[src/rtl/alu_8bit.sv]
// 8-bit ALU: sixteen operations decoded combinationally from alu_sel,
// with the result registered so it appears on alu_out one clock later.
module alu_8bit #(
   parameter int WIDTH = 8
) (
   input  logic             clk,
   input  logic             rst_n,
   input  logic [WIDTH-1:0] a,
   input  logic [WIDTH-1:0] b,
   input  logic [3:0]       alu_sel,
   output logic [WIDTH-1:0] alu_out
);

   localparam logic [3:0] OP_ADD  = 4'h0;
   localparam logic [3:0] OP_SUB  = 4'h1;
   localparam logic [3:0] OP_MUL  = 4'h2;
   localparam logic [3:0] OP_DIV  = 4'h3;
   localparam logic [3:0] OP_SHL  = 4'h4;
   localparam logic [3:0] OP_SHR  = 4'h5;
   localparam logic [3:0] OP_ROL  = 4'h6;
   localparam logic [3:0] OP_ROR  = 4'h7;
   localparam logic [3:0] OP_AND  = 4'h8;
   localparam logic [3:0] OP_OR   = 4'h9;
   localparam logic [3:0] OP_XOR  = 4'hA;
   localparam logic [3:0] OP_NOR  = 4'hB;
   localparam logic [3:0] OP_NAND = 4'hC;
   localparam logic [3:0] OP_XNOR = 4'hD;
   localparam logic [3:0] OP_GT   = 4'hE;
   localparam logic [3:0] OP_EQ   = 4'hF;

   logic [WIDTH-1:0] result;

   always_comb begin
      // NOTE: default assignment first so no path through the case can infer a latch;
      // an X select also falls through to this value.
      result = '0;
      case (alu_sel)
         OP_ADD:  result = a + b;
         OP_SUB:  result = a - b;
         OP_MUL:  result = a * b;
         OP_DIV:  result = (b == '0) ? '1 : a / b;
         OP_SHL:  result = {a[WIDTH-2:0], 1'b0};
         OP_SHR:  result = {1'b0, a[WIDTH-1:1]};
         OP_ROL:  result = {a[WIDTH-2:0], a[WIDTH-1]};
         OP_ROR:  result = {a[0], a[WIDTH-1:1]};
         OP_AND:  result = a & b;
         OP_OR:   result = a | b;
         OP_XOR:  result = a ^ b;
         OP_NOR:  result = ~(a | b);
         OP_NAND: result = ~(a & b);
         OP_XNOR: result = ~(a ^ b);
         OP_GT:   result = {{(WIDTH-1){1'b0}}, (a > b)};
         OP_EQ:   result = {{(WIDTH-1){1'b0}}, (a == b)};
         default: result = '0;
      endcase
   end

   always_ff @(posedge clk or negedge rst_n) begin
      // NOTE: non-blocking assignment for registered state so every flop samples pre-edge values.
      if (!rst_n) alu_out <= '0;
      else        alu_out <= result;
   end

endmodule

[config.mk]
export PLATFORM = ihp-sg13g2
export DESIGN_NAME = alu_8bit
export DESIGN_NICKNAME = d
export VERILOG_FILES = /design/src/rtl/alu_8bit.sv
export SDC_FILE = /design/constraint.sdc
export NUM_CORES = 1
export LEC_CHECK = 0
export ABC_AREA = 1
export CAP_MARGIN = 5
export CORE_MARGIN = 20
export CORE_UTILIZATION = 55
export DETAILED_ROUTE_END_ITERATION = 8
export DONT_BUFFER_PORTS = 1
export PLACE_DENSITY = 0.69
export SLEW_MARGIN = 20
export SYNTH_ARGS = -nofsm -noshare
export SYNTH_HDL_FRONTEND = slang
export SYNTH_SLANG_ARGS = --single-unit
[constraint.sdc]
create_clock -name clk -period 12.9 [get_ports clk]
set_clock_uncertainty 0.2 [all_clocks]
set_input_delay 1.29 -clock clk [delete_from_list [all_inputs] [get_ports clk]]
set_output_delay 1.29 -clock clk [all_outputs]
set_load 0.02 [all_outputs]
[ihp-sg13g2_excerpts/config.mk]
# From ihp-sg13g2/config.mk (excerpt)
# A value set with ?= is a default, which the design's own settings replace.
export DONT_USE_CELLS += \
sg13g2_lgcp_1 \
sg13g2_sighold \
sg13g2_slgcp_1 \
sg13g2_dfrbp_2
export CORE_MARGIN ?= 17.5
export PLACE_DENSITY ?= 0.65
export MIN_ROUTING_LAYER    ?= Metal2
export MAX_ROUTING_LAYER    ?= Metal5
[ihp-sg13g2_excerpts/tech.lef]
# From ihp-sg13g2/lef/sg13g2_tech.lef (excerpt)
LAYER Metal2
  TYPE ROUTING ;
  DIRECTION VERTICAL ;
  PITCH 0.48 ;
  WIDTH 0.20 ;
END Metal2
LAYER Metal3
  TYPE ROUTING ;
  DIRECTION HORIZONTAL ;
  PITCH 0.42 ;
  WIDTH 0.20 ;
END Metal3
LAYER Metal4
  TYPE ROUTING ;
  DIRECTION VERTICAL ;
  PITCH 0.48 ;
  WIDTH 0.20 ;
END Metal4
LAYER Metal5
  TYPE ROUTING ;
  DIRECTION HORIZONTAL ;
  PITCH 0.42 ;
  WIDTH 0.20 ;
END Metal5
# From ihp-sg13g2/lef/sg13g2_stdcell.lef (excerpt)
SITE CoreSite
  CLASS CORE ;
  SIZE 0.48 BY 3.78 ;
END CoreSite
[ihp-sg13g2_excerpts/setRC.tcl]
# From ihp-sg13g2/setRC.tcl (excerpt)
# Resistance in kohm and capacitance in pF, per um of wire. Final timing uses extracted values instead.
set_layer_rc -layer Metal2 -resistance 2.53519E-03 -capacitance 1.69121E-04
set_layer_rc -layer Metal3 -resistance 1.54329E-03 -capacitance 1.82832E-04
set_layer_rc -layer Metal4 -resistance 6.31424E-04 -capacitance 1.66454E-04
set_layer_rc -layer Metal5 -resistance 6.84051E-04 -capacitance 8.57431E-05
set_wire_rc -signal -resistance 2.07259E-03 -capacitance 1.73072E-04
set_wire_rc -clock -resistance 2.48603E-03 -capacitance 1.44812E-04
[ihp-sg13g2_excerpts/cells.lib]
/* An excerpt, not the whole library; the values are those that the flow read. It holds, for a
   selection of cell families, the type with the most total area after synthesis. It also covers
   part of the worst setup path after layout. Delay tables are given for some arcs of that path, cut
   to the rows and columns near its slews and loads. Of an arc's conditions, only those that set its
   delay on the path are kept. Everything else is left out. */
/* ihp-sg13g2/lib/sg13g2_stdcell_typ_1p20V_25C.lib */
library (sg13g2_stdcell_typ_1p20V_25C) {
  delay_model : table_lookup;
  capacitive_load_unit (1,pf);
  leakage_power_unit : "1pW";
  time_unit : "1ns";
  voltage_unit : "1V";
  input_threshold_pct_fall : 50;
  input_threshold_pct_rise : 50;
  nom_temperature : 25;
  nom_voltage : 1.2;
  output_threshold_pct_fall : 50;
  output_threshold_pct_rise : 50;
  slew_lower_threshold_pct_fall : 20;
  slew_lower_threshold_pct_rise : 20;
  slew_upper_threshold_pct_fall : 80;
  slew_upper_threshold_pct_rise : 80;
  operating_conditions (sg13g2_stdcell_typ_1p20V_25C) {
    process : 1;
    temperature : 25;
    voltage : 1.2;
  }
  lu_table_template (TIMING_DELAY_7x7ds1) {
    variable_1 : input_net_transition;
    variable_2 : total_output_net_capacitance;
  }
  cell (sg13g2_a21oi_1) {
    area : 9.072;
    pin (Y) {
      direction : "output";
      function : "!((A1*A2)+B1)";
      timing () {
        related_pin : "A2";
        timing_sense : negative_unate;
        timing_type : combinational;
        cell_rise (TIMING_DELAY_7x7ds1) {
          index_1 ("0.174, 0.3294, 0.6408");
          index_2 ("0.001, 0.0234");
          values ( \
            "0.100136, 0.247476", \
            "0.12236, 0.296557", \
            "0.149599, 0.375366" \
          );
        }
      }
    }
    pin (A1) {
      direction : "input";
      capacitance : 0.00301392;
      rise_capacitance : 0.00298592;
      fall_capacitance : 0.00304192;
    }
    pin (A2) {
      direction : "input";
      capacitance : 0.00304949;
      rise_capacitance : 0.00309582;
      fall_capacitance : 0.00300316;
    }
    pin (B1) {
      direction : "input";
      capacitance : 0.00287829;
      rise_capacitance : 0.0029488;
      fall_capacitance : 0.00280779;
    }
  }
  cell (sg13g2_inv_1) {
    area : 5.4432;
    cell_leakage_power : 63.0032;
    pin (Y) {
      direction : "output";
      function : "!(A)";
      timing () {
        related_pin : "A";
        timing_sense : negative_unate;
        timing_type : combinational;
        cell_rise (TIMING_DELAY_7x7ds1) {
          index_1 ("0.0186, 0.0966");
          index_2 ("0.001, 0.0234");
          values ( \
            "0.0205647, 0.0848969", \
            "0.0398334, 0.127379" \
          );
        }
      }
    }
    pin (A) {
      direction : "input";
      capacitance : 0.00286745;
      rise_capacitance : 0.0029192;
      fall_capacitance : 0.00281571;
    }
  }
  cell (sg13g2_nand2_1) {
    area : 7.2576;
    cell_leakage_power : 81.2456;
    pin (Y) {
      direction : "output";
      function : "!(A*B)";
      timing () {
        related_pin : "A";
        timing_sense : negative_unate;
        timing_type : combinational;
        cell_rise (TIMING_DELAY_7x7ds1) {
          index_1 ("0.0186, 0.0966, 0.174");
          index_2 ("0.001, 0.0234");
          values ( \
            "0.022718, 0.0868603", \
            "0.0437056, 0.129513", \
            "0.0541793, 0.163308" \
          );
        }
      }
    }
    pin (A) {
      direction : "input";
      capacitance : 0.00288593;
      rise_capacitance : 0.00292764;
      fall_capacitance : 0.00284422;
    }
    pin (B) {
      direction : "input";
      capacitance : 0.00297812;
      rise_capacitance : 0.00309603;
      fall_capacitance : 0.0028602;
    }
  }
  cell (sg13g2_nand2_2) {
    area : 10.8864;
    pin (Y) {
      direction : "output";
      function : "!(A*B)";
      timing () {
        related_pin : "B";
        timing_sense : negative_unate;
        timing_type : combinational;
        cell_rise (TIMING_DELAY_7x7ds1) {
          index_1 ("0.0186, 0.0966");
          index_2 ("0.001, 0.0468, 0.078");
          values ( \
            "0.0246127, 0.0903247, 0.133784", \
            "0.0487727, 0.133504, 0.17829" \
          );
        }
      }
    }
    pin (A) {
      direction : "input";
      capacitance : 0.00559162;
      rise_capacitance : 0.00568422;
      fall_capacitance : 0.00549903;
    }
    pin (B) {
      direction : "input";
      capacitance : 0.00571313;
      rise_capacitance : 0.00595231;
      fall_capacitance : 0.00547395;
    }
  }
  cell (sg13g2_nand3_1) {
    area : 9.072;
    pin (Y) {
      direction : "output";
      function : "!(A*B*C)";
      timing () {
        related_pin : "A";
        timing_sense : negative_unate;
        timing_type : combinational;
        cell_fall (TIMING_DELAY_7x7ds1) {
          index_1 ("0.174, 0.3294, 0.6408");
          index_2 ("0.001, 0.0234");
          values ( \
            "0.0856332, 0.252329", \
            "0.108146, 0.311207", \
            "0.140848, 0.401689" \
          );
        }
      }
    }
    pin (A) {
      direction : "input";
      capacitance : 0.00287977;
      rise_capacitance : 0.00291574;
      fall_capacitance : 0.0028438;
    }
    pin (B) {
      direction : "input";
      capacitance : 0.00300949;
      rise_capacitance : 0.00311491;
      fall_capacitance : 0.00290407;
    }
    pin (C) {
      direction : "input";
      capacitance : 0.00297917;
      rise_capacitance : 0.00310025;
      fall_capacitance : 0.00285809;
    }
  }
  cell (sg13g2_nor2_1) {
    area : 7.2576;
    cell_leakage_power : 82.9235;
    pin (Y) {
      direction : "output";
      function : "!(A+B)";
    }
    pin (A) {
      direction : "input";
      capacitance : 0.00304068;
      rise_capacitance : 0.00301218;
      fall_capacitance : 0.00306918;
    }
    pin (B) {
      direction : "input";
      capacitance : 0.00291906;
      rise_capacitance : 0.00299277;
      fall_capacitance : 0.00284534;
    }
  }
  cell (sg13g2_nor3_2) {
    area : 16.3296;
    pin (Y) {
      direction : "output";
      function : "!(A+B+C)";
      timing () {
        related_pin : "C";
        timing_sense : negative_unate;
        timing_type : combinational;
        cell_rise (TIMING_DELAY_7x7ds1) {
          index_1 ("0.0966, 0.174, 0.3294");
          index_2 ("0.001, 0.0468");
          values ( \
            "0.0695274, 0.282839", \
            "0.0837911, 0.313448", \
            "0.103388, 0.372808" \
          );
        }
      }
    }
    pin (A) {
      direction : "input";
      capacitance : 0.00575969;
      rise_capacitance : 0.00569391;
      fall_capacitance : 0.00582547;
    }
    pin (B) {
      direction : "input";
      capacitance : 0.0057518;
      rise_capacitance : 0.00575015;
      fall_capacitance : 0.00575344;
    }
    pin (C) {
      direction : "input";
      capacitance : 0.00557185;
      rise_capacitance : 0.00574315;
      fall_capacitance : 0.00540054;
    }
  }
  cell (sg13g2_xnor2_1) {
    area : 14.5152;
    cell_leakage_power : 194.767;
    pin (Y) {
      direction : "output";
      function : "!(A^B)";
      timing () {
        related_pin : "B";
        timing_sense : positive_unate;
        timing_type : combinational;
        when : "A";
        cell_fall (TIMING_DELAY_7x7ds1) {
          index_1 ("0.0186, 0.0966, 0.174");
          index_2 ("0.001, 0.0234");
          values ( \
            "0.0719399, 0.16319", \
            "0.103958, 0.197621", \
            "0.124748, 0.219568" \
          );
        }
      }
    }
    pin (A) {
      direction : "input";
      capacitance : 0.00562179;
      rise_capacitance : 0.00565498;
      fall_capacitance : 0.0055886;
    }
    pin (B) {
      direction : "input";
      capacitance : 0.00508831;
      rise_capacitance : 0.00510961;
      fall_capacitance : 0.00506701;
    }
  }
}
The excerpt's cells in the synthesized netlist

Instances and area:

| library cell     | count | area (µm²) |
|---|---|---|
| nand2_1          | 125   | 907.2 |
| xnor2_1          | 49    | 711.2 |
| nor2_1           | 74    | 537.1 |
| inv_1            | 75    | 408.2 |
| nand3_1          | 41    | 372.0 |
| nand2_2          | 33    | 359.3 |
| a21oi_1          | 38    | 344.7 |
| nor3_2           | 1     | 16.3 |
| other types (25) | 198   | 2406.8 |
| total            | 634   | 6062.9 |

Cell delays on the worst setup path of the routed design

Extracted parasitics: loads include the wires, and delays are computed at the effective capacitance, not at the whole load.

Kind: in2reg
Arrival at the input port: 1.2900 ns

Arc by arc:

| library cell      | timing arc | transitions | input wire delay (ns) | slew at the input (ns) | load capacitance (pF) | cell delay (ns) | output arrival (ns) |
|---|---|---|---|---|---|---|---|
| inv_1             | A->Y       | fall->rise  | 0.0017                | 0.0034                 | 0.0217                | 0.0720          | 1.3637 |
| nand3_1           | C->Y       | rise->fall  | 0.0001                | 0.0902                 | 0.0171                | 0.1818          | 1.5456 |
| nor3_2            | C->Y       | fall->rise  | 0.0002                | 0.1621                 | 0.0258                | 0.2042          | 1.7501 |
| nand3_1           | A->Y       | rise->fall  | 0.0001                | 0.2024                 | 0.0232                | 0.2618          | 2.0119 |
| a21oi_1           | A2->Y      | fall->rise  | 0.0001                | 0.2268                 | 0.0058                | 0.1414          | 2.1534 |
| nor2b_1           | A->Y       | rise->fall  | 0.0000                | 0.0930                 | 0.0066                | 0.0610          | 2.2144 |
| nand2_2           | B->Y       | fall->rise  | 0.0001                | 0.0403                 | 0.0198                | 0.0603          | 2.2748 |
| nand2_2           | A->Y       | rise->fall  | 0.0002                | 0.0594                 | 0.0142                | 0.0708          | 2.3457 |
| nand2_1           | A->Y       | fall->rise  | 0.0001                | 0.0586                 | 0.0066                | 0.0524          | 2.3982 |
| nand2_2           | B->Y       | rise->fall  | 0.0001                | 0.0428                 | 0.0139                | 0.0700          | 2.4682 |
| xnor2_1           | B->Y       | fall->fall  | 0.0002                | 0.0569                 | 0.0154                | 0.1468          | 2.6152 |
| nor2_2            | A->Y       | fall->rise  | 0.0002                | 0.1081                 | 0.0104                | 0.0965          | 2.7119 |
| [... 30 more ...] | --         | --          | --                    | --                     | --                    | --              | -- |
| nand2_1           | A->Y       | rise->fall  | 0.0002                | 0.1248                 | 0.0067                | 0.0886          | 5.3960 |
| nand2_2           | A->Y       | fall->rise  | 0.0001                | 0.0656                 | 0.0119                | 0.0508          | 5.4468 |
| nor2_1            | B->Y       | rise->fall  | 0.0000                | 0.0501                 | 0.0064                | 0.0455          | 5.4924 |
| nor2_2            | A->Y       | fall->rise  | 0.0000                | 0.0565                 | 0.0036                | 0.0590          | 5.5515 |
| nand2_1           | B->Y       | rise->fall  | 0.0000                | 0.0416                 | 0.0033                | 0.0523          | 5.6038 |
| nand2_1           | A->Y       | fall->rise  | 0.0000                | 0.0336                 | 0.0065                | 0.0436          | 5.6474 |
| nand2_2           | A->Y       | rise->fall  | 0.0000                | 0.0452                 | 0.0073                | 0.0497          | 5.6971 |
| nand2_2           | A->Y       | fall->rise  | 0.0001                | 0.0428                 | 0.0065                | 0.0351          | 5.7322 |
| nand2_2           | A->Y       | rise->fall  | 0.0001                | 0.0436                 | 0.0070                | 0.0485          | 5.7808 |
| nand2_2           | A->Y       | fall->rise  | 0.0000                | 0.0374                 | 0.0094                | 0.0381          | 5.8190 |
| nand2_2           | A->Y       | rise->fall  | 0.0001                | 0.0377                 | 0.0062                | 0.0448          | 5.8639 |
| nand2_2           | A->Y       | fall->rise  | 0.0001                | 0.0772                 | 0.0021                | 0.0364          | 5.9003 |

Arrival time: 5.9003 ns
Data required time: 12.7413 ns
Path slack: 6.8410 ns

==> results.yml <==
status:
  status: "completed"
critical_path:
  endpoint_kind: "flop"
  max_stage_delay_ns: 0.26
  start_kind: "primary input"
  critPathKind: "primary input to flop"
  crit_slowest_cell: "nand3_1"
  cp_common_cell: "nand2_2"
  crit_fanout: 11
  required_ns: 12.74
  critPathArrivalTime_ns: 5.90
logic_synthesis:
  yosys_warnings: 1
  yosys.area_share.simple: 0.476
  synth_top_area_share: 0.150
  muxShareOfSynthArea: 0
  syn-mean-instance-area_um2: 9.56
  post-synth-top-area-cell: "nand2_1"
  netlist_area_um2: 6060
  synth_area_leaders: "nand2_1 15%, xnor2_1 12%, nor2_1 8.9%, inv_1 6.7%, dfrbpq_1 6.5%"
  syn_inst: 634
  yosysSeqAreaShare: 0.0646
  synth_comb_area_leader: "simple AND/OR/NAND/NOR gates"
  ys_seq_elements: 8
  synth.distinct_cells: 33
  synth_fp_nets: 656
  synth_xor_area_frac: 0.170
  synth_compound_area_frac: 0.180
floorplan:
  num_io_pins: 30
  rows: 27
  coreArea_um2: 10700
  die_h_um: 145
  floorplan.die_area_um2: 21000
  dieWidth_um: 145
  nWellTaps: 0
  start_util: 0.568
timing:
  setup_tns_ns: 0
  rsz0062_at_grt: "no"
  drv_slew: 0
  drv_fanout: 0
  tightestPinTransition_ns: 0.629
  slew_headroom: 0.749
  fin_crit_ns: 6.06
  fmax_mhz: 165
  hold_viol_final: 0
  min_period_over_period: 0.470
  setup_viol: 0
cells_and_area:
  areaGrowthSynthToFinish_pct: -2.69
  most-common-layout-cells: "125 x nand2_1, 75 x inv_1, 74 x nor2_1, 49 x xnor2_1, 41 x nand3_1"
  utilization: 0.552
  finalInstanceArea_um2: 5900
  regMostFlops: "alu_out"
  drive_gt1_frac: 0.0860
  diodes: 0
  instances_no_fill: 616
  final_common_cell: "nand2_1"
  layout.nets: 640
  largest_register_ffs: 8
  reg_top3: "alu_out: 8 flops"
cts:
  post_cts.repair.setup_buffers: 0
  holdBufCountCts: 0
  cts_resized: 0
  cts_buffers: 3
  htree_levels: 1
  cts_sinks: 8
  cts_tree: "done"
  cts_buffer_depth: 2
  clk_pin_slew_ns: 0.03
  cts_root_buf: "buf_4"
routing:
  avgViaCountPerCell: 6.44
  dr.pass1.iters: 5
  wl_mm: 14.6
  wl_per_cell_um: 23.8
  metal2Wirelength_mm: 7.00
  postRouteAntennaNets: 0
  via_count: 3970
  wl_metal4_mm: 1.08
  wl_metal3_mm: 6.53
  drc_errors: 0
  drt_iter0_drc: 303
power:
  pwr-share-clk: 0.085
  peakVddDrop_uv: 350
  p_sw_frac: 0.435
  cellPowerDensity_nw_per_um2: 26.5
  seqPwrFrac: 0.266
  switchingPower_mw: 0.0680
  leakage_nw: 312
  comb_power_share: 0.649
  p_int_mw: 0.0880
global_routing:
  gr-usage-all-layers: 0.0923
  grt_pass1_wl_mm: 23.1
  grt_antenna_before_repair: 0
  first_global_vias: 3753
  gr-total-overflow: 0
  grt_max_degree: 23
placed_design:
  dp_hpwl_mm: 11.9
  dpl_cell_area_um2: 5860
  io_buffers: 0
  placed_cells: 613
  routabilityCongestion: 0.524
run:
  drv_cap: 0
hold_path:
  hold_path_class: "primary input to async pin"
-- power groups by stage --
stage               logic, mW  registers, mW  clock network, mW
global placement       0.0975         0.0421                  0
CTS                    0.0995         0.0418             0.0134
global route            0.111         0.0420             0.0139
floorplan              0.0873         0.0414                  0
finish                  0.102         0.0416             0.0133
detailed placement     0.0992         0.0421                  0
-- routing by layer --
layer,up-vias,part of all wire,GRT usage
Metal4,8,0.074,0.00395
Metal3,193,0.45,0.148
Metal5,-,0.0024,0
Metal2,1761,0.48,0.227
Metal1,2008,-,-
-- metrics by stage --
stage	setup WS, ns	hold slack (ns)	power [mW]
after floorplan	7.56	1.19	0.129
final	6.84	1.03	0.156
after detailed placement	6.78	1.19	0.141
after global placement	7.04	1.19	0.140
after CTS	6.93	1.03	0.155
after global routing	6.30	1.02	0.167
-- cell type report --
cell class / count / area, um2
clock buffers: 3 / 43.5
multi-input cells: 524 / 5010
inverters: 78 / 434
flip-flops and latches: 8 / 392
fillers: 684 / 4780
repair buffers: 3 / 21.8
-- worst max-delay path, delay by kind of cell --
| family | cells | cell delay (ns) |
|---|---|---|
| AO/OA/AOI/OAI | 4 | 0.62 |
| XOR/XNOR | 3 | 0.44 |
| AND/OR/NAND/NOR | 45 | 3.33 |
| buffers and inverters | 2 | 0.22 |
-- synthesized netlist by cell type --
cell type  instances
a21o_1             1
a21oi_1           38
a21oi_2            5
a221oi_1           6
a22oi_1           23
and2_1             4
and4_1             1
buf_1             13
buf_2              8
buf_4              1
buf_8              2
dfrbpq_1           8
inv_1             75
inv_2              2
inv_4              1
nand2_1          125
nand2_2           33
nand2b_1          19
nand2b_2           2
nand3_1           41
nand3b_1           1
nand4_1           13
nor2_1            74
nor2_2             5
nor2b_1           13
nor2b_2            1
nor3_1             6
nor3_2             1
nor4_1             1
o21ai_1           36
or2_1              4
xnor2_1           49
xor2_1            22
-- worst paths after layout --
path	startpoint	end	slack [ns]	cells past startpoint
worst max-delay path	b[5]	alu_out[0]	6.84	54
worst min-delay path	rst_n	alu_out[5]	1.03	0
max in group asynchronous	rst_n	alu_out[3]	11.45	0
min in group clk	b[0]	alu_out[7]	1.17	3
-- logic make-up after synthesis --
logic type	count (synthesis)
flip-flops	8
buffers and inverters	102
AND/OR/NAND/NOR	344
AO/OA/AOI/OAI	109
XOR/XNOR	71
Note: power is estimated with default switching activity, not from simulation.
